[src/rtl/rmii_rx_deframer.sv]
// RMII receive deframer: strips preamble/SFD, packs LSB-first dibits into bytes, flags frame errors.
// Optional RMII_RX_FCS_CHECK_EN adds a CRC-32 residue check at end of frame.
module rmii_rx_deframer #(
  parameter int MAX_BYTES    = 1536,
  parameter int LEN_W        = 11,
  parameter int PREAMBLE_MIN = 4
) (
  input  logic             clk_rmii,
  input  logic             rst_ni,
  input  logic [1:0]       rxd_i,
  input  logic             crs_dv_i,
  input  logic             rx_er_i,
  output logic [7:0]       rx_data_o,
  output logic             rx_valid_o,
  output logic             rx_sof_o,
  output logic             rx_eof_o,
  output logic             rx_err_o,
  output logic [LEN_W-1:0] rx_len_o,
  output logic             rx_active_o,
  output logic [15:0]      rx_bad_cnt_o
);

  typedef enum logic [1:0] {DROP, IDLE, PRE, DATA} state_t;

  state_t           state_q, state_d;
  logic [1:0]       rxd_s1_q, rxd_s2_q;
  logic             crs_s1_q, crs_s2_q, er_s1_q;
  logic [7:0]       pre_cnt_q, pre_cnt_d;
  logic [7:0]       acc_q, acc_d;
  logic [1:0]       dcnt_q, dcnt_d;
  logic [LEN_W-1:0] bcnt_q, bcnt_d;
  logic             err_acc_q, err_acc_d;
  logic [7:0]       data_q, data_d;
  logic             valid_q, valid_d, sof_q, sof_d, eof_q, eof_d, err_q, err_d;
  logic [LEN_W-1:0] len_q, len_d;
  logic [15:0]      bad_q, bad_d;
  logic             push_pend, push_cur, done, fcs_bad;
  logic [7:0]       acc_t, byte_v;
  logic [1:0]       cnt_t;

`ifdef RMII_RX_FCS_CHECK_EN
  logic [31:0] crc_q, crc_d;

  function automatic logic [31:0] crc_byte(input logic [31:0] c, input logic [7:0] b);
    logic [31:0] r;
    r = c;
    for (int i = 0; i < 8; i++) begin
      r = (r[0] ^ b[i]) ? ((r >> 1) ^ 32'hEDB88320) : (r >> 1);
    end
    return r;
  endfunction

  function automatic logic [31:0] bitrev(input logic [31:0] c);
    logic [31:0] r;
    for (int i = 0; i < 32; i++) r[i] = c[31-i];
    return r;
  endfunction

  // Register shifts right (reflected); residue is compared in MSB-first bit order.
  assign fcs_bad = (bcnt_q != '0) && (bitrev(crc_q) != 32'hC704DD7B);

  always_ff @(posedge clk_rmii or negedge rst_ni) begin
    if (!rst_ni) crc_q <= 32'hFFFFFFFF;
    else         crc_q <= crc_d;
  end
`else
  assign fcs_bad = 1'b0;
`endif

  always_comb begin
    state_d   = state_q;
    pre_cnt_d = pre_cnt_q;
    bcnt_d    = bcnt_q;
    err_acc_d = err_acc_q;
    data_d    = data_q;
    valid_d   = 1'b0;
    sof_d     = 1'b0;
    eof_d     = 1'b0;
    err_d     = err_q;
    len_d     = len_q;
    bad_d     = bad_q;
    push_pend = 1'b0;
    push_cur  = 1'b0;
    done      = 1'b0;
    byte_v    = '0;
`ifdef RMII_RX_FCS_CHECK_EN
    crc_d     = crc_q;
`endif
    case (state_q)
      DROP: if (!crs_s1_q && !crs_s2_q) state_d = IDLE;
      IDLE: if (crs_s1_q) begin
        if (rxd_s1_q == 2'b01) begin
          state_d   = PRE;
          pre_cnt_d = 8'd1;
        end else if (rxd_s1_q != 2'b00) begin
          state_d = DROP;
        end
      end
      PRE: begin
        if (crs_s1_q && rxd_s1_q == 2'b01) begin
          if (pre_cnt_q != 8'hFF) pre_cnt_d = pre_cnt_q + 8'd1;
        end else if (crs_s1_q && rxd_s1_q == 2'b11 && pre_cnt_q >= 8'(PREAMBLE_MIN)) begin
          state_d   = DATA;
          bcnt_d    = '0;
          err_acc_d = 1'b0;
`ifdef RMII_RX_FCS_CHECK_EN
          crc_d     = 32'hFFFFFFFF;
`endif
        end else begin
          state_d = DROP;
        end
      end
      DATA: begin
        err_acc_d = err_acc_q | er_s1_q;
        // A low-CRS dibit waits in s2; a second low sample ends the frame and discards it.
        if (!crs_s1_q && !crs_s2_q) begin
          state_d = IDLE;
          eof_d   = 1'b1;
          len_d   = bcnt_q;
          err_d   = err_acc_d | (dcnt_q != 2'd0) | fcs_bad;
        end else if (crs_s1_q) begin
          push_pend = !crs_s2_q;
          push_cur  = 1'b1;
        end
      end
      default: state_d = DROP;
    endcase

    acc_t = acc_q;
    cnt_t = dcnt_q;
    if (push_pend) begin
      acc_t = {rxd_s2_q, acc_t[7:2]};
      if (cnt_t == 2'd3) begin
        done   = 1'b1;
        byte_v = acc_t;
      end
      cnt_t = cnt_t + 2'd1;
    end
    if (push_cur) begin
      acc_t = {rxd_s1_q, acc_t[7:2]};
      if (cnt_t == 2'd3) begin
        done   = 1'b1;
        byte_v = acc_t;
      end
      cnt_t = cnt_t + 2'd1;
    end
    acc_d  = acc_t;
    dcnt_d = (state_q == DATA) ? cnt_t : 2'd0;

    if (done) begin
      if (bcnt_q == LEN_W'(MAX_BYTES)) begin
        state_d = DROP;
        eof_d   = 1'b1;
        err_d   = 1'b1;
        len_d   = bcnt_q;
      end else begin
        valid_d = 1'b1;
        data_d  = byte_v;
        sof_d   = (bcnt_q == '0);
        bcnt_d  = bcnt_q + LEN_W'(1);
`ifdef RMII_RX_FCS_CHECK_EN
        crc_d   = crc_byte(crc_q, byte_v);
`endif
      end
    end

    if (eof_d && err_d && bad_q != 16'hFFFF) bad_d = bad_q + 16'd1;
  end

  always_ff @(posedge clk_rmii or negedge rst_ni) begin
    if (!rst_ni) begin
      // CRS history resets high so a carrier already present at release keeps us in DROP.
      rxd_s1_q  <= 2'b00;
      rxd_s2_q  <= 2'b00;
      crs_s1_q  <= 1'b1;
      crs_s2_q  <= 1'b1;
      er_s1_q   <= 1'b0;
      state_q   <= DROP;
      pre_cnt_q <= '0;
      acc_q     <= '0;
      dcnt_q    <= '0;
      bcnt_q    <= '0;
      err_acc_q <= 1'b0;
      data_q    <= '0;
      valid_q   <= 1'b0;
      sof_q     <= 1'b0;
      eof_q     <= 1'b0;
      err_q     <= 1'b0;
      len_q     <= '0;
      bad_q     <= '0;
    end else begin
      rxd_s1_q  <= rxd_i;
      rxd_s2_q  <= rxd_s1_q;
      crs_s1_q  <= crs_dv_i;
      crs_s2_q  <= crs_s1_q;
      er_s1_q   <= rx_er_i;
      state_q   <= state_d;
      pre_cnt_q <= pre_cnt_d;
      acc_q     <= acc_d;
      dcnt_q    <= dcnt_d;
      bcnt_q    <= bcnt_d;
      err_acc_q <= err_acc_d;
      data_q    <= data_d;
      valid_q   <= valid_d;
      sof_q     <= sof_d;
      eof_q     <= eof_d;
      err_q     <= err_d;
      len_q     <= len_d;
      bad_q     <= bad_d;
    end
  end

  assign rx_data_o    = data_q;
  assign rx_valid_o   = valid_q;
  assign rx_sof_o     = sof_q;
  assign rx_eof_o     = eof_q;
  assign rx_err_o     = err_q;
  assign rx_len_o     = len_q;
  assign rx_active_o  = (state_q == DATA);
  assign rx_bad_cnt_o = bad_q;

endmodule

[config.mk]
export PLATFORM = ihp-sg13g2
export DESIGN_NAME = rmii_rx_deframer
export DESIGN_NICKNAME = d
export VERILOG_FILES = /design/src/rtl/rmii_rx_deframer.sv
export SDC_FILE = /design/constraint.sdc
export NUM_CORES = 1
export LEC_CHECK = 0
export ABC_AREA = 0
export BUFFER_PORTS_ARGS = -buffer_cell sg13g2_buf_2
export CAP_MARGIN = 20
export CORE_AREA = 20 20 135 138
export DETAILED_ROUTE_END_ITERATION = 8
export DIE_AREA = 0 0 155 158
export GPL_ROUTABILITY_DRIVEN = 0
export GPL_TIMING_DRIVEN = 0
export PLACE_DENSITY = 0.71
export SLEW_MARGIN = 30
export SYNTH_ARGS = -nofsm -noshare
export SYNTH_HDL_FRONTEND = slang
export SYNTH_SLANG_ARGS = --single-unit
export TNS_END_PERCENT = 1
[constraint.sdc]
create_clock -name clk_rmii -period 2.2 [get_ports clk_rmii]
set_input_delay 0.55 -clock clk_rmii [delete_from_list [all_inputs] [get_ports clk_rmii]]
set_output_delay 0.55 -clock clk_rmii [all_outputs]
set_load 0.005 [all_outputs]
[ihp-sg13g2_excerpts/config.mk]
# From ihp-sg13g2/config.mk (excerpt)
# The design's config.mk overrides what is set with ?=.
export DONT_USE_CELLS += \
sg13g2_lgcp_1 \
sg13g2_sighold \
sg13g2_slgcp_1 \
sg13g2_dfrbp_2
export IO_PLACER_V ?= Metal2
export IO_PLACER_H ?= Metal3
export CORE_MARGIN ?= 17.5
export PLACE_DENSITY ?= 0.65
export MIN_ROUTING_LAYER    ?= Metal2
export MAX_ROUTING_LAYER    ?= Metal5
[ihp-sg13g2_excerpts/tech.lef]
# From ihp-sg13g2/lef/sg13g2_tech.lef (excerpt)
LAYER Metal1
  TYPE ROUTING ;
  DIRECTION HORIZONTAL ;
  PITCH 0.42 ;
  WIDTH 0.16 ;
END Metal1
LAYER Metal2
  TYPE ROUTING ;
  DIRECTION VERTICAL ;
  PITCH 0.48 ;
  WIDTH 0.20 ;
END Metal2
LAYER Metal3
  TYPE ROUTING ;
  DIRECTION HORIZONTAL ;
  PITCH 0.42 ;
  WIDTH 0.20 ;
END Metal3
LAYER Metal4
  TYPE ROUTING ;
  DIRECTION VERTICAL ;
  PITCH 0.48 ;
  WIDTH 0.20 ;
END Metal4
LAYER Metal5
  TYPE ROUTING ;
  DIRECTION HORIZONTAL ;
  PITCH 0.42 ;
  WIDTH 0.20 ;
END Metal5
# From ihp-sg13g2/lef/sg13g2_stdcell.lef (excerpt)
SITE CoreSite
  CLASS CORE ;
  SIZE 0.48 BY 3.78 ;
END CoreSite
[ihp-sg13g2_excerpts/setRC.tcl]
# From ihp-sg13g2/setRC.tcl (excerpt)
# Resistance in kohm and capacitance in pF, per um of wire. Final timing uses extracted values instead.
set_layer_rc -layer Metal2 -resistance 2.53519E-03 -capacitance 1.69121E-04
set_layer_rc -layer Metal3 -resistance 1.54329E-03 -capacitance 1.82832E-04
set_layer_rc -layer Metal4 -resistance 6.31424E-04 -capacitance 1.66454E-04
set_layer_rc -layer Metal5 -resistance 6.84051E-04 -capacitance 8.57431E-05
set_wire_rc -signal -resistance 2.07259E-03 -capacitance 1.73072E-04
set_wire_rc -clock -resistance 2.48603E-03 -capacitance 1.44812E-04
[ihp-sg13g2_excerpts/cells.lib]
/* Parts of the Liberty data used for synthesis and timing (excerpt, values as in the source).
   Cells: for some kinds of gate, the type with the most total area after synthesis of run 1. It
   also covers part of the worst setup path after synthesis of run 1. Delay tables are given for
   some arcs of that path. The other tables are samples, cut to their first index points. Everything
   else is left out. */
/* ihp-sg13g2/lib/sg13g2_stdcell_typ_1p20V_25C.lib */
library (sg13g2_stdcell_typ_1p20V_25C) {
  delay_model : table_lookup;
  capacitive_load_unit (1,pf);
  leakage_power_unit : "1pW";
  time_unit : "1ns";
  voltage_unit : "1V";
  nom_temperature : 25;
  nom_voltage : 1.2;
  operating_conditions (sg13g2_stdcell_typ_1p20V_25C) {
    process : 1;
    temperature : 25;
    voltage : 1.2;
  }
  lu_table_template (TIMING_DELAY_7x7ds1) {
    variable_1 : input_net_transition;
    variable_2 : total_output_net_capacitance;
  }
  power_lut_template (passive_POWER_7x1ds1) {
    variable_1 : input_transition_time;
  }
  cell (sg13g2_a21oi_1) {
    area : 9.072;
    cell_leakage_power : 114.477;
    pin (Y) {
      direction : "output";
      function : "!((A1*A2)+B1)";
    }
    pin (A1) {
      direction : "input";
      capacitance : 0.00301392;
    }
    pin (A2) {
      direction : "input";
      capacitance : 0.00304949;
    }
    pin (B1) {
      direction : "input";
      capacitance : 0.00287829;
    }
  }
  cell (sg13g2_dfrbpq_1) {
    area : 48.9888;
    cell_leakage_power : 510.516;
    pin (Q) {
      direction : "output";
      function : "IQ";
    }
    pin (CLK) {
      direction : "input";
      capacitance : 0.00276968;
      internal_power () {
        rise_power (passive_POWER_7x1ds1) {
          index_1 ("0.0186, 0.0966, 0.174");
          values ( \
            "0.0110468, 0.0106605, 0.0106869" \
          );
        }
      }
    }
    pin (D) {
      direction : "input";
      capacitance : 0.00141962;
    }
    pin (RESET_B) {
      direction : "input";
      capacitance : 0.00508666;
    }
    ff (IQ,IQN) {
      clear : "RESET_B'";
      clocked_on : "CLK";
      next_state : "D";
    }
  }
  cell (sg13g2_mux2_1) {
    area : 18.144;
    cell_leakage_power : 246.339;
    pin (X) {
      direction : "output";
      function : "(!S*A0)+(S*A1)";
    }
    pin (A0) {
      direction : "input";
      capacitance : 0.00278055;
    }
    pin (A1) {
      direction : "input";
      capacitance : 0.00288461;
    }
    pin (S) {
      direction : "input";
      capacitance : 0.00505031;
    }
  }
  cell (sg13g2_nand2_1) {
    area : 7.2576;
    cell_leakage_power : 81.2456;
    pin (Y) {
      direction : "output";
      function : "!(A*B)";
    }
    pin (A) {
      direction : "input";
      capacitance : 0.00288593;
    }
    pin (B) {
      direction : "input";
      capacitance : 0.00297812;
    }
  }
  cell (sg13g2_nand4_1) {
    area : 10.8864;
    pin (Y) {
      direction : "output";
      function : "!(A*B*C*D)";
      timing () {
        related_pin : "D";
        timing_sense : negative_unate;
        timing_type : combinational;
        cell_fall (TIMING_DELAY_7x7ds1) {
          index_1 ("0.0186, 0.0966, 0.174, 0.3294, 0.6408, 1.263, 2.5074");
          index_2 ("0.001, 0.0234, 0.039, 0.0648, 0.108, 0.18, 0.3");
          values ( \
            "0.0829563, 0.26089, 0.383439, 0.585524, 0.924268, 1.4886, 2.429", \
            "0.108794, 0.289985, 0.412895, 0.615797, 0.954387, 1.51909, 2.45905", \
            "0.1265, 0.313436, 0.436884, 0.639755, 0.978807, 1.54337, 2.48389", \
            "0.15249, 0.354015, 0.480567, 0.684932, 1.02435, 1.58912, 2.53059", \
            "0.187634, 0.422377, 0.557601, 0.77073, 1.11463, 1.68012, 2.62139", \
            "0.228723, 0.531543, 0.685669, 0.918641, 1.28188, 1.86062, 2.80524", \
            "0.284925, 0.693449, 0.885356, 1.15815, 1.56272, 2.18255, 3.1595" \
          );
        }
      }
    }
    pin (A) {
      direction : "input";
      capacitance : 0.00287103;
    }
    pin (B) {
      direction : "input";
      capacitance : 0.00301034;
    }
    pin (C) {
      direction : "input";
      capacitance : 0.00302907;
    }
    pin (D) {
      direction : "input";
      capacitance : 0.00299934;
    }
  }
  cell (sg13g2_o21ai_1) {
    area : 9.072;
    cell_leakage_power : 126.64;
    pin (Y) {
      direction : "output";
      function : "!((A1+A2)*B1)";
      timing () {
        related_pin : "A2";
        timing_sense : negative_unate;
        timing_type : combinational;
        cell_rise (TIMING_DELAY_7x7ds1) {
          index_1 ("0.0186, 0.0966, 0.174, 0.3294, 0.6408, 1.263, 2.5074");
          index_2 ("0.001, 0.0234, 0.039, 0.0648, 0.108, 0.18, 0.3");
          values ( \
            "0.0584838, 0.216364, 0.323736, 0.501108, 0.797254, 1.29094, 2.11355", \
            "0.0878974, 0.251992, 0.359716, 0.537206, 0.834034, 1.32767, 2.1505", \
            "0.108542, 0.286795, 0.394957, 0.572486, 0.869307, 1.3633, 2.186", \
            "0.138326, 0.351492, 0.466028, 0.646014, 0.942668, 1.43697, 2.25916", \
            "0.182284, 0.454787, 0.590403, 0.787454, 1.09313, 1.58775, 2.4096", \
            "0.246029, 0.602823, 0.773941, 1.01491, 1.36082, 1.8818, 2.7062", \
            "0.341258, 0.812032, 1.03885, 1.34698, 1.78162, 2.39048, 3.28783" \
          );
        }
      }
    }
    pin (A1) {
      direction : "input";
      capacitance : 0.00337155;
    }
    pin (A2) {
      direction : "input";
      capacitance : 0.0033406;
    }
    pin (B1) {
      direction : "input";
      capacitance : 0.00320963;
    }
  }
}
* The excerpt's cells in the synthesized netlist of run 1 *
instances and area
  library cell                   number  total area (um^2)
  dfrbpq_1                       76      3,723.1
  nand2_1                        40      290.3
  mux2_1                         15      272.2
  a21oi_1                        27      244.9
  o21ai_1                        27      244.9
  nand4_1                        17      185.1
  types not in the excerpt (27)  149     1,489.1
  all cells                      351     6,449.7

* Worst setup path after synthesis of run 1, arc by arc *
Ideal clock, no wire load.

launch
  kind = flip-flop to flip-flop
  clock arrival at the launching flip-flop = 0.0000 ns

arcs
  library cell  arc       edges         input slew (ns)  load capacitance (pF)  cell delay (ns)
  dfrbpq_1      CLK to Q  rise to fall  0.0000           0.0204                 0.1927
  nor4_2        B to Y    fall to rise  0.0701           0.0062                 0.1547
  nand4_1       D to Y    rise to fall  0.1184           0.0116                 0.2002
  o21ai_1       A2 to Y   fall to rise  0.1662           0.0039                 0.1290
  buf_4         A to X    rise to rise  0.0970           0.0266                 0.1339
  buf_8         A to X    rise to rise  0.0461           0.0276                 0.0797
  nand4_1       A to Y    rise to fall  0.0284           0.0051                 0.0931
  xnor2_1       B to Y    fall to fall  0.1028           0.0014                 0.1074

at the end point
  arrival time = 1.0908 ns
  required time = 2.0766 ns
  slack = 0.9859 ns

==> results of run 1 <==
-- power groups by stage --
stage          clock network (mW)  logic, mW  registers [mW]
3_3_place_gp                    0      0.149            2.04
5_1_grt                     0.985      0.179            2.03
6_report                    0.912      0.161            2.02
4_1_cts                     0.928      0.164            2.02
2_1_floorplan                   0     0.0968            2.03
3_5_place_dp                    0      0.162            2.04
-- metrics by stage --
stage | instances | setup slack [ps]
global route | 442 | 352.1
finish | 442 | 485.9
detailed placement | 421 | 514.7
floorplan | 351 | 985.9
CTS | 442 | 474.3
global placement | 396 | 476.1
-- layout by cell type, fill, tap and decap left out --
cell      instances
nor2_2            1
and2_1            6
buf_8            17
a21o_1            4
nor2_1           19
nor2b_1           1
nand2b_1          8
and4_1            2
nor4_1            4
or2_1             5
and3_1            3
nor2b_2           1
buf_4             2
dfrbpq_1         76
nand3b_1          1
nand3_1          21
nor3_1            5
nor4_2            2
a21oi_1          27
or3_1             1
nor3_2            1
or4_1             2
inv_1            20
nand2b_2          1
xor2_1            1
buf_1            32
nand4_1          17
xnor2_1          16
buf_2            50
mux2_1           15
nand2_1          40
a22oi_1          14
o21ai_1          27
-- layer usage --
metal,up-vias,GRT usage [%],wire length (um)
Metal5,-,0,0
Metal4,0,0.07752,210
Metal3,47,9.905,4849
Metal2,1300,17.13,6067
Metal1,1479,-,-
-- cells by family after synthesis --
logic type / synth area share [%]
mux: 4.220
xor+xnor: 3.826
flops: 57.73
buf+inv: 3.432
compound gates: 10.74
simple gates: 20.06
-- how the worst min path moves through the flow --
stage                      from          end  cells after the start
floorplan           rxd_s1_q[0]  rxd_s2_q[0]                      0
global placement    rxd_s1_q[0]  rxd_s2_q[0]                      0
detailed placement  rxd_s1_q[0]  rxd_s2_q[0]                      0
CTS                 rxd_s1_q[0]  rxd_s2_q[0]                      0
global route        rxd_s1_q[0]  rxd_s2_q[0]                      0
finish              rxd_s1_q[0]  rxd_s2_q[0]                      0
-- flip-flops by register name, indices dropped and copies added (netlist names), 6 cells and up --
name / cells
rx_bad_cnt_o: 16
acc_q: 6
pre_cnt_q: 8
rx_data_o: 8
rx_len_o: 11
bcnt_q: 11
-- layout make-up --
type                    instances  area [um^2]
clock inverters                 4        21.77
flip-flops and latches         76         3723
multi-input cells             245         2506
fillers                       680         5556
inverters                      16        87.09
clock buffers                  17        391.9
plain buffers                  14        134.3
repair buffers                 70        589.7
-- worst reg2reg max path, delay by kind of cell (launching register included) --
family        cells  stage delay [ps]
mux               1              160
buf+inv           4              610
flops             1              230
simple gates      4              600
==> key figures, run 1 <==
Yosys
  • Syn nets: 357
  • Post-Syn Area per Cell: 18.38 um^2
  • Post-synth top cells: 76 x dfrbpq_1, 40 x nand2_1, 27 x a21oi_1, 27 x o21ai_1, 21 x nand3_1
  • Synth Cell Area: 6450 um^2
  • Ranking of synthesized cells by area: dfrbpq_1 58%, nand2_1 4.5%, mux2_1 4.2%, a21oi_1 3.8%, o21ai_1 3.8%
  • Ys flop type: dfrbpq_1
  • Cell with the most instances after synthesis: dfrbpq_1
  • Ys Warns: 1
  • Top cell type's share of synthesized area: 57.73%
  • Cells after synthesis: 351
  • Register area share after synthesis: 57.73%
  • Yosys cell types: 33
  • Post-synth top area cell: dfrbpq_1
  • Yosys reg bits: 76

STA
  • Period minus WS final: 1714 ps
  • RSZ-0062 raised after global routing: false
  • Worst Tran Pin Value: 534.3 ps
  • Setup violators final: 0
  • Setup TNS Final: 0 ps
  • Max-slew violation count: 0
  • Max-fanout violation count: 1
  • Hold slack: 254.7 ps
  • Fin crit share: 77.91%
  • Max_slew headroom: 78.69%
  • Clock Skews: 2.953 ps
  • Fmax: 583.4 MHz
  • Final Hold Violating Endpoints: 0

Power and ir drop
  • Switching Fraction: 15.73%
  • Pwr Density: 415.2 nW/um^2
  • Seq pwr share: 65.3%
  • Peak supply drop: 4.139 mV
  • Final Total Pwr: 3.095 mW
  • Lkg Pwr: 391.1 nW
  • Clock power share: 29.5%
  • Net switching power: 0.4867 mW
  • Internal: 2.608 mW
  • Comb power frac: 5.2%

Outcome
  • Status: complete, but fails checks
  • Failing checks: fanout limit

Die
  • Die width: 155 um
  • # IOs: 46
  • Tap Cells: 0
  • Die area: 24,490 um^2
  • Row count: 30
  • Initial Util: 49.58%
  • Core Footprint: 13,010 um^2
  • Die Y: 158 um

Global route
  • Largest net degree at the start of global routing: 17
  • Vias in the first global route: 2,944
  • Remaining Overflow, GRT: 0
  • Gr usage total: 6.533%
  • Initial antenna violation count: 0
  • First-pass GRT wire length: 18,150 um

Placed design
  • Cell area after placement: 7040 um^2
  • Final HPWL DP: 8448 um
  • Port Buffer Count: 45

Setup path
  • Top delay family on crit path: buffers and inverters
  • Crit path launch: crs_s1_q
  • Critical path data arrival time: 1920 ps
  • Slowest-stage cell, CP: nor2_1
  • Levels on crit path: 9
  • Buffers and inverters on the worst path: 4
  • Max incr delay on CP: 270 ps
  • R2R Path End: bcnt_q[0]
  • Worst Setup Start Kind: flip-flop
  • Crit. End Element: flip-flop
  • Worst reg2reg setup slack: 490 ps
  • FF-to-FF Start: crs_s1_q
  • WP data required: 2410 ps
  • CP max FO: 8
  • R2r worst-path depth: 9
  • Worst Setup EP: bcnt_q[0]
  • Critical path class: reg -> reg
  • Crit-path cells: nand3b_1 > buf_2 > buf_1 > nor2_1 > nand2_1 > buf_2 > buf_1 > mux2_1 > nor2_1

Clock network
  • H-Tree Depth: 4
  • Clock Latency Late Sink: 330 ps
  • Postcts setup bufs: 0
  • CTS buffer count: 17
  • Sink Count: 76
  • Clock transition at the registers of the reported paths: 30 ps
  • CTS root buf: buf_4
  • Hold_buf cts: 0
  • CTS tree: built
  • CTS Buffer Depth: 2
  • Number of cells upsized or downsized after cts: 0

Layout
  • Final instance area: 7454 um^2
  • Share of cells above drive strength 1: 16.97%
  • Area delta synth->final: 15.56%
  • # diodes: 0
  • Fin nets: 446
  • End-of-flow core utilization: 57.29%

Detailed routing
  • DRC errors left: 0
  • DRT iter0 DRCs: 178
  • Vias/cell: 6.394
  • TritonRoute pass-1 iters: 6
  • Routed WL: 11,130 um
  • Via count: 2,826
  • ANT nets after route: 0
  • WL per Instance: 25.17 um

Run
  • # Max-Cap Violations: 0

Hold path
  • Worst Hold Class: reg -> reg
No activity file was read; power rests on OpenSTA's default activity.
==> inputs of run 2 (changes only) <==
--- a/config.mk
+++ b/config.mk
@@ -13,7 +13,7 @@
 export DIE_AREA = 0 0 155 158
 export GPL_ROUTABILITY_DRIVEN = 0
 export GPL_TIMING_DRIVEN = 0
-export PLACE_DENSITY = 0.71
+export PLACE_DENSITY = 0.74
 export SLEW_MARGIN = 30
 export SYNTH_ARGS = -nofsm -noshare
 export SYNTH_HDL_FRONTEND = slang
==> constraint.sdc (replaced) <==
create_clock -name clk_rmii -period 1.55 [get_ports clk_rmii]
set_input_delay 0.3875 -clock clk_rmii [delete_from_list [all_inputs] [get_ports clk_rmii]]
set_output_delay 0.3875 -clock clk_rmii [all_outputs]
set_load 0.005 [all_outputs]
==> key figures, run 2 (synthesis results as in run 1) <==
Global route
  • Initial antenna violation count: 0 (unchanged)
  • Vias in the first global route: 2,901 (was 2,944)
  • Remaining Overflow, GRT: 0 (unchanged)
  • Gr usage total: 6.640% (was 6.533%)
  • First-pass GRT wire length: 18,350 um (was 18,150 um)
  • Largest net degree at the start of global routing: 17 (unchanged)

Clock network
  • CTS Buffer Depth: 2 (unchanged)
  • Clock transition at the registers of the reported paths: 30 ps (about the same)
  • Clock Latency Late Sink: 330 ps (about the same)
  • H-Tree Depth: 4 (unchanged)
  • Sink Count: 76 (unchanged)
  • CTS tree: built (unchanged)
  • CTS root buf: buf_4 (unchanged)
  • CTS buffer count: 17 (unchanged)

Setup path
  • Levels on crit path: 9 (unchanged)
  • Crit-path cells: nor4_2 > nand4_1 > buf_2 > o21ai_1 > buf_4 > buf_8 > buf_2 > nand4_1 > xnor2_1 (was nand3b_1 > buf_2 > buf_1 > nor2_1 > nand2_1 > buf_2 > buf_1 > mux2_1 > nor2_1)
  • Crit path launch: bcnt_q[2] (was crs_s1_q)
  • Worst Setup EP: rx_bad_cnt_o[10] (was bcnt_q[0])
  • FF-to-FF Start: bcnt_q[2] (was crs_s1_q)
  • Worst Setup Start Kind: flip-flop (unchanged)
  • R2R Path End: rx_bad_cnt_o[10] (was bcnt_q[0])
  • Max incr delay on CP: 220 ps (was 270 ps)
  • Buffers and inverters on the worst path: 4 (unchanged)
  • Critical path data arrival time: 1640 ps (was 1920 ps)
  • CP max FO: 8 (unchanged)
  • Critical path class: reg -> reg (unchanged)
  • Crit. End Element: flip-flop (unchanged)
  • Top delay family on crit path: buffers and inverters (unchanged)
  • R2r worst-path depth: 9 (unchanged)
  • WP data required: 1760 ps (was 2410 ps)
  • Slowest-stage cell, CP: dfrbpq_1 (was nor2_1)
  • Worst reg2reg setup slack: 120 ps (was 490 ps)

STA
  • Max-slew violation count: 0 (unchanged)
  • Fin crit share: 92.39% (was 77.91%)
  • Hold slack: 140.9 ps (was 254.7 ps)
  • Setup violators final: 0 (unchanged)
  • Max_slew headroom: 86.25% (was 78.69%)
  • Worst Tran Pin Value: 344.8 ps (was 534.3 ps)
  • Final Hold Violating Endpoints: 0 (unchanged)
  • Fmax: 698.3 MHz (was 583.4 MHz)
  • Max-fanout violation count: 1 (unchanged)
  • RSZ-0062 raised after global routing: true (was false)
  • Period minus WS final: 1432 ps (was 1714 ps)
  • Clock Skews: 3.294 ps (was 2.953 ps)
  • Setup TNS Final: 0 ps (unchanged)

Layout
  • Area delta synth->final: 16.82% (was 15.56%)
  • # diodes: 0 (unchanged)
  • Max reg flops: 16 (unchanged)
  • Most frequent cells in the layout: 73 x dfrbpq_1, 56 x buf_2, 38 x nand2_1 (was 76 x dfrbpq_1, 50 x buf_2, 40 x nand2_1)
  • Most common cell after layout, fill and taps aside: dfrbpq_1 (unchanged)
  • Share of cells above drive strength 1: 19.64% (was 16.97%)
  • Fin nets: 452 (was 446)

Die
  • Tap Cells: 0 (unchanged)
  • Die width: 155 um (unchanged)
  • Core Footprint: 13,010 um^2 (unchanged)
  • Die Y: 158 um (unchanged)
  • Initial Util: 49.58% (unchanged)
  • Die area: 24,490 um^2 (unchanged)
  • # IOs: 46 (unchanged)
  • Row count: 30 (unchanged)

Detailed routing
  • TritonRoute pass-1 iters: 4 (was 6)
  • Vias/cell: 6.402 (was 6.394)
  • ANT nets after route: 0 (unchanged)
  • Via count: 2,868 (was 2,826)
  • WL per Instance: 25.70 um (was 25.17 um)
  • DRT iter0 DRCs: 229 (was 178)
  • Routed WL: 11,510 um (was 11,130 um)
  • DRC errors left: 0 (unchanged)

Outcome
  • Failing checks: fanout limit (unchanged)
  • Status: complete, but fails checks (unchanged)

Power and ir drop
  • Lkg Pwr: 388.2 nW (was 391.1 nW)
  • Net switching power: 0.6906 mW (was 0.4867 mW)
  • Switching Fraction: 15.71% (was 15.73%)
  • Peak supply drop: 7.916 mV (was 4.139 mV)
  • Clock power share: 29.4% (was 29.5%)
  • Seq pwr share: 65.3% (about the same)
  • Internal: 3.703 mW (was 2.608 mW)
  • Comb power frac: 5.3% (was 5.2%)
  • Pwr Density: 583.2 nW/um^2 (was 415.2 nW/um^2)

Hold path
  • Worst Hold Class: in -> reg (was reg -> reg)

Run
  • # Max-Cap Violations: 0 (unchanged)

Placed design
  • Port Buffer Count: 45 (unchanged)
  • Final HPWL DP: 8729 um (was 8448 um)
==> run 2: changes by cell type in the layout (fill, tap and decap cells not counted) <==
cell,before,now
buf_2,50,56
nand2_2,0,2
dfrbpq_2,0,3
dfrbpq_1,76,73
nor2_2,1,2
nor2_1,19,18
nor4_1,4,3
nor4_2,2,3
nand2_1,40,38
==> run 2: per-layer routing <==
metal | global-route usage [%] | vias to the layer above | part of all wire, % | wire length (um)
Metal2 | 17.87 | 1314 | 55 | 6314
Metal5 | 0 | - | 0.043 | 5
Metal1 | - | 1501 | - | -
Metal4 | 0.03876 | 3 | 2.3 | 263
Metal3 | 9.762 | 50 | 43 | 4929
==> run 2: cell type report <==
cell class | count | area, um^2
flip-flops and latches | 76 | 3729
multi-input cells | 245 | 2527
fillers | 681 | 5474
plain buffers | 14 | 136.1
inverters | 16 | 87.09
clock buffers | 17 | 391.9
clock inverters | 4 | 21.77
repair buffers | 76 | 642.3
==> run 2: per-stage QoR <==
| step | std cells | power, mW | area, um^2 | util [%] | setup WS, ps |
|---|---|---|---|---|---|
| after floorplan | 351 | 3.017 | 6450 | - | 335.9 |
| after global placement | 396 | 3.102 | 6858 | 52.72 | -11.48 |
| after detailed placement | 421 | 3.129 | 7040 | 54.11 | -136.4 |
| after CTS | 445 | 4.425 | 7483 | 57.52 | 2.190 |
| after global routing | 448 | 4.533 | 7535 | 57.92 | -13.17 |
| final | 448 | 4.394 | 7535 | 57.92 | 117.9 |
==> run 2: worst min path at each step <==
stage	cells after the start	endpoint	slack, ps	start
2_1_floorplan	0	rxd_s2_q[0]	220	rxd_s1_q[0]
3_3_place_gp	0	rxd_s2_q[0]	250	rxd_s1_q[0]
3_5_place_dp	0	rxd_s2_q[0]	250	rxd_s1_q[0]
4_1_cts	1	er_s1_q	130	rx_er_i
5_1_grt	1	er_s1_q	110	rx_er_i
6_report	1	er_s1_q	140	rx_er_i
==> run 2: power by group through the flow <==
stage | Sequential (mW) | Combinational (mW) | Clock (mW)
finish | 2.87 | 0.233 | 1.29
global route | 2.88 | 0.260 | 1.39
CTS | 2.87 | 0.235 | 1.32
detailed placement | 2.90 | 0.233 | 0
global placement | 2.89 | 0.211 | 0
floorplan | 2.88 | 0.137 | 0
==> run 2: what timing repair did <==
item | in CTS | in global routing
pin swaps | 3 | 5
setup buffers | 3 | 3
gates resized for setup | 2 | 10
setup endpoints to repair | 18 | 21
hold buffers | 0 | 0
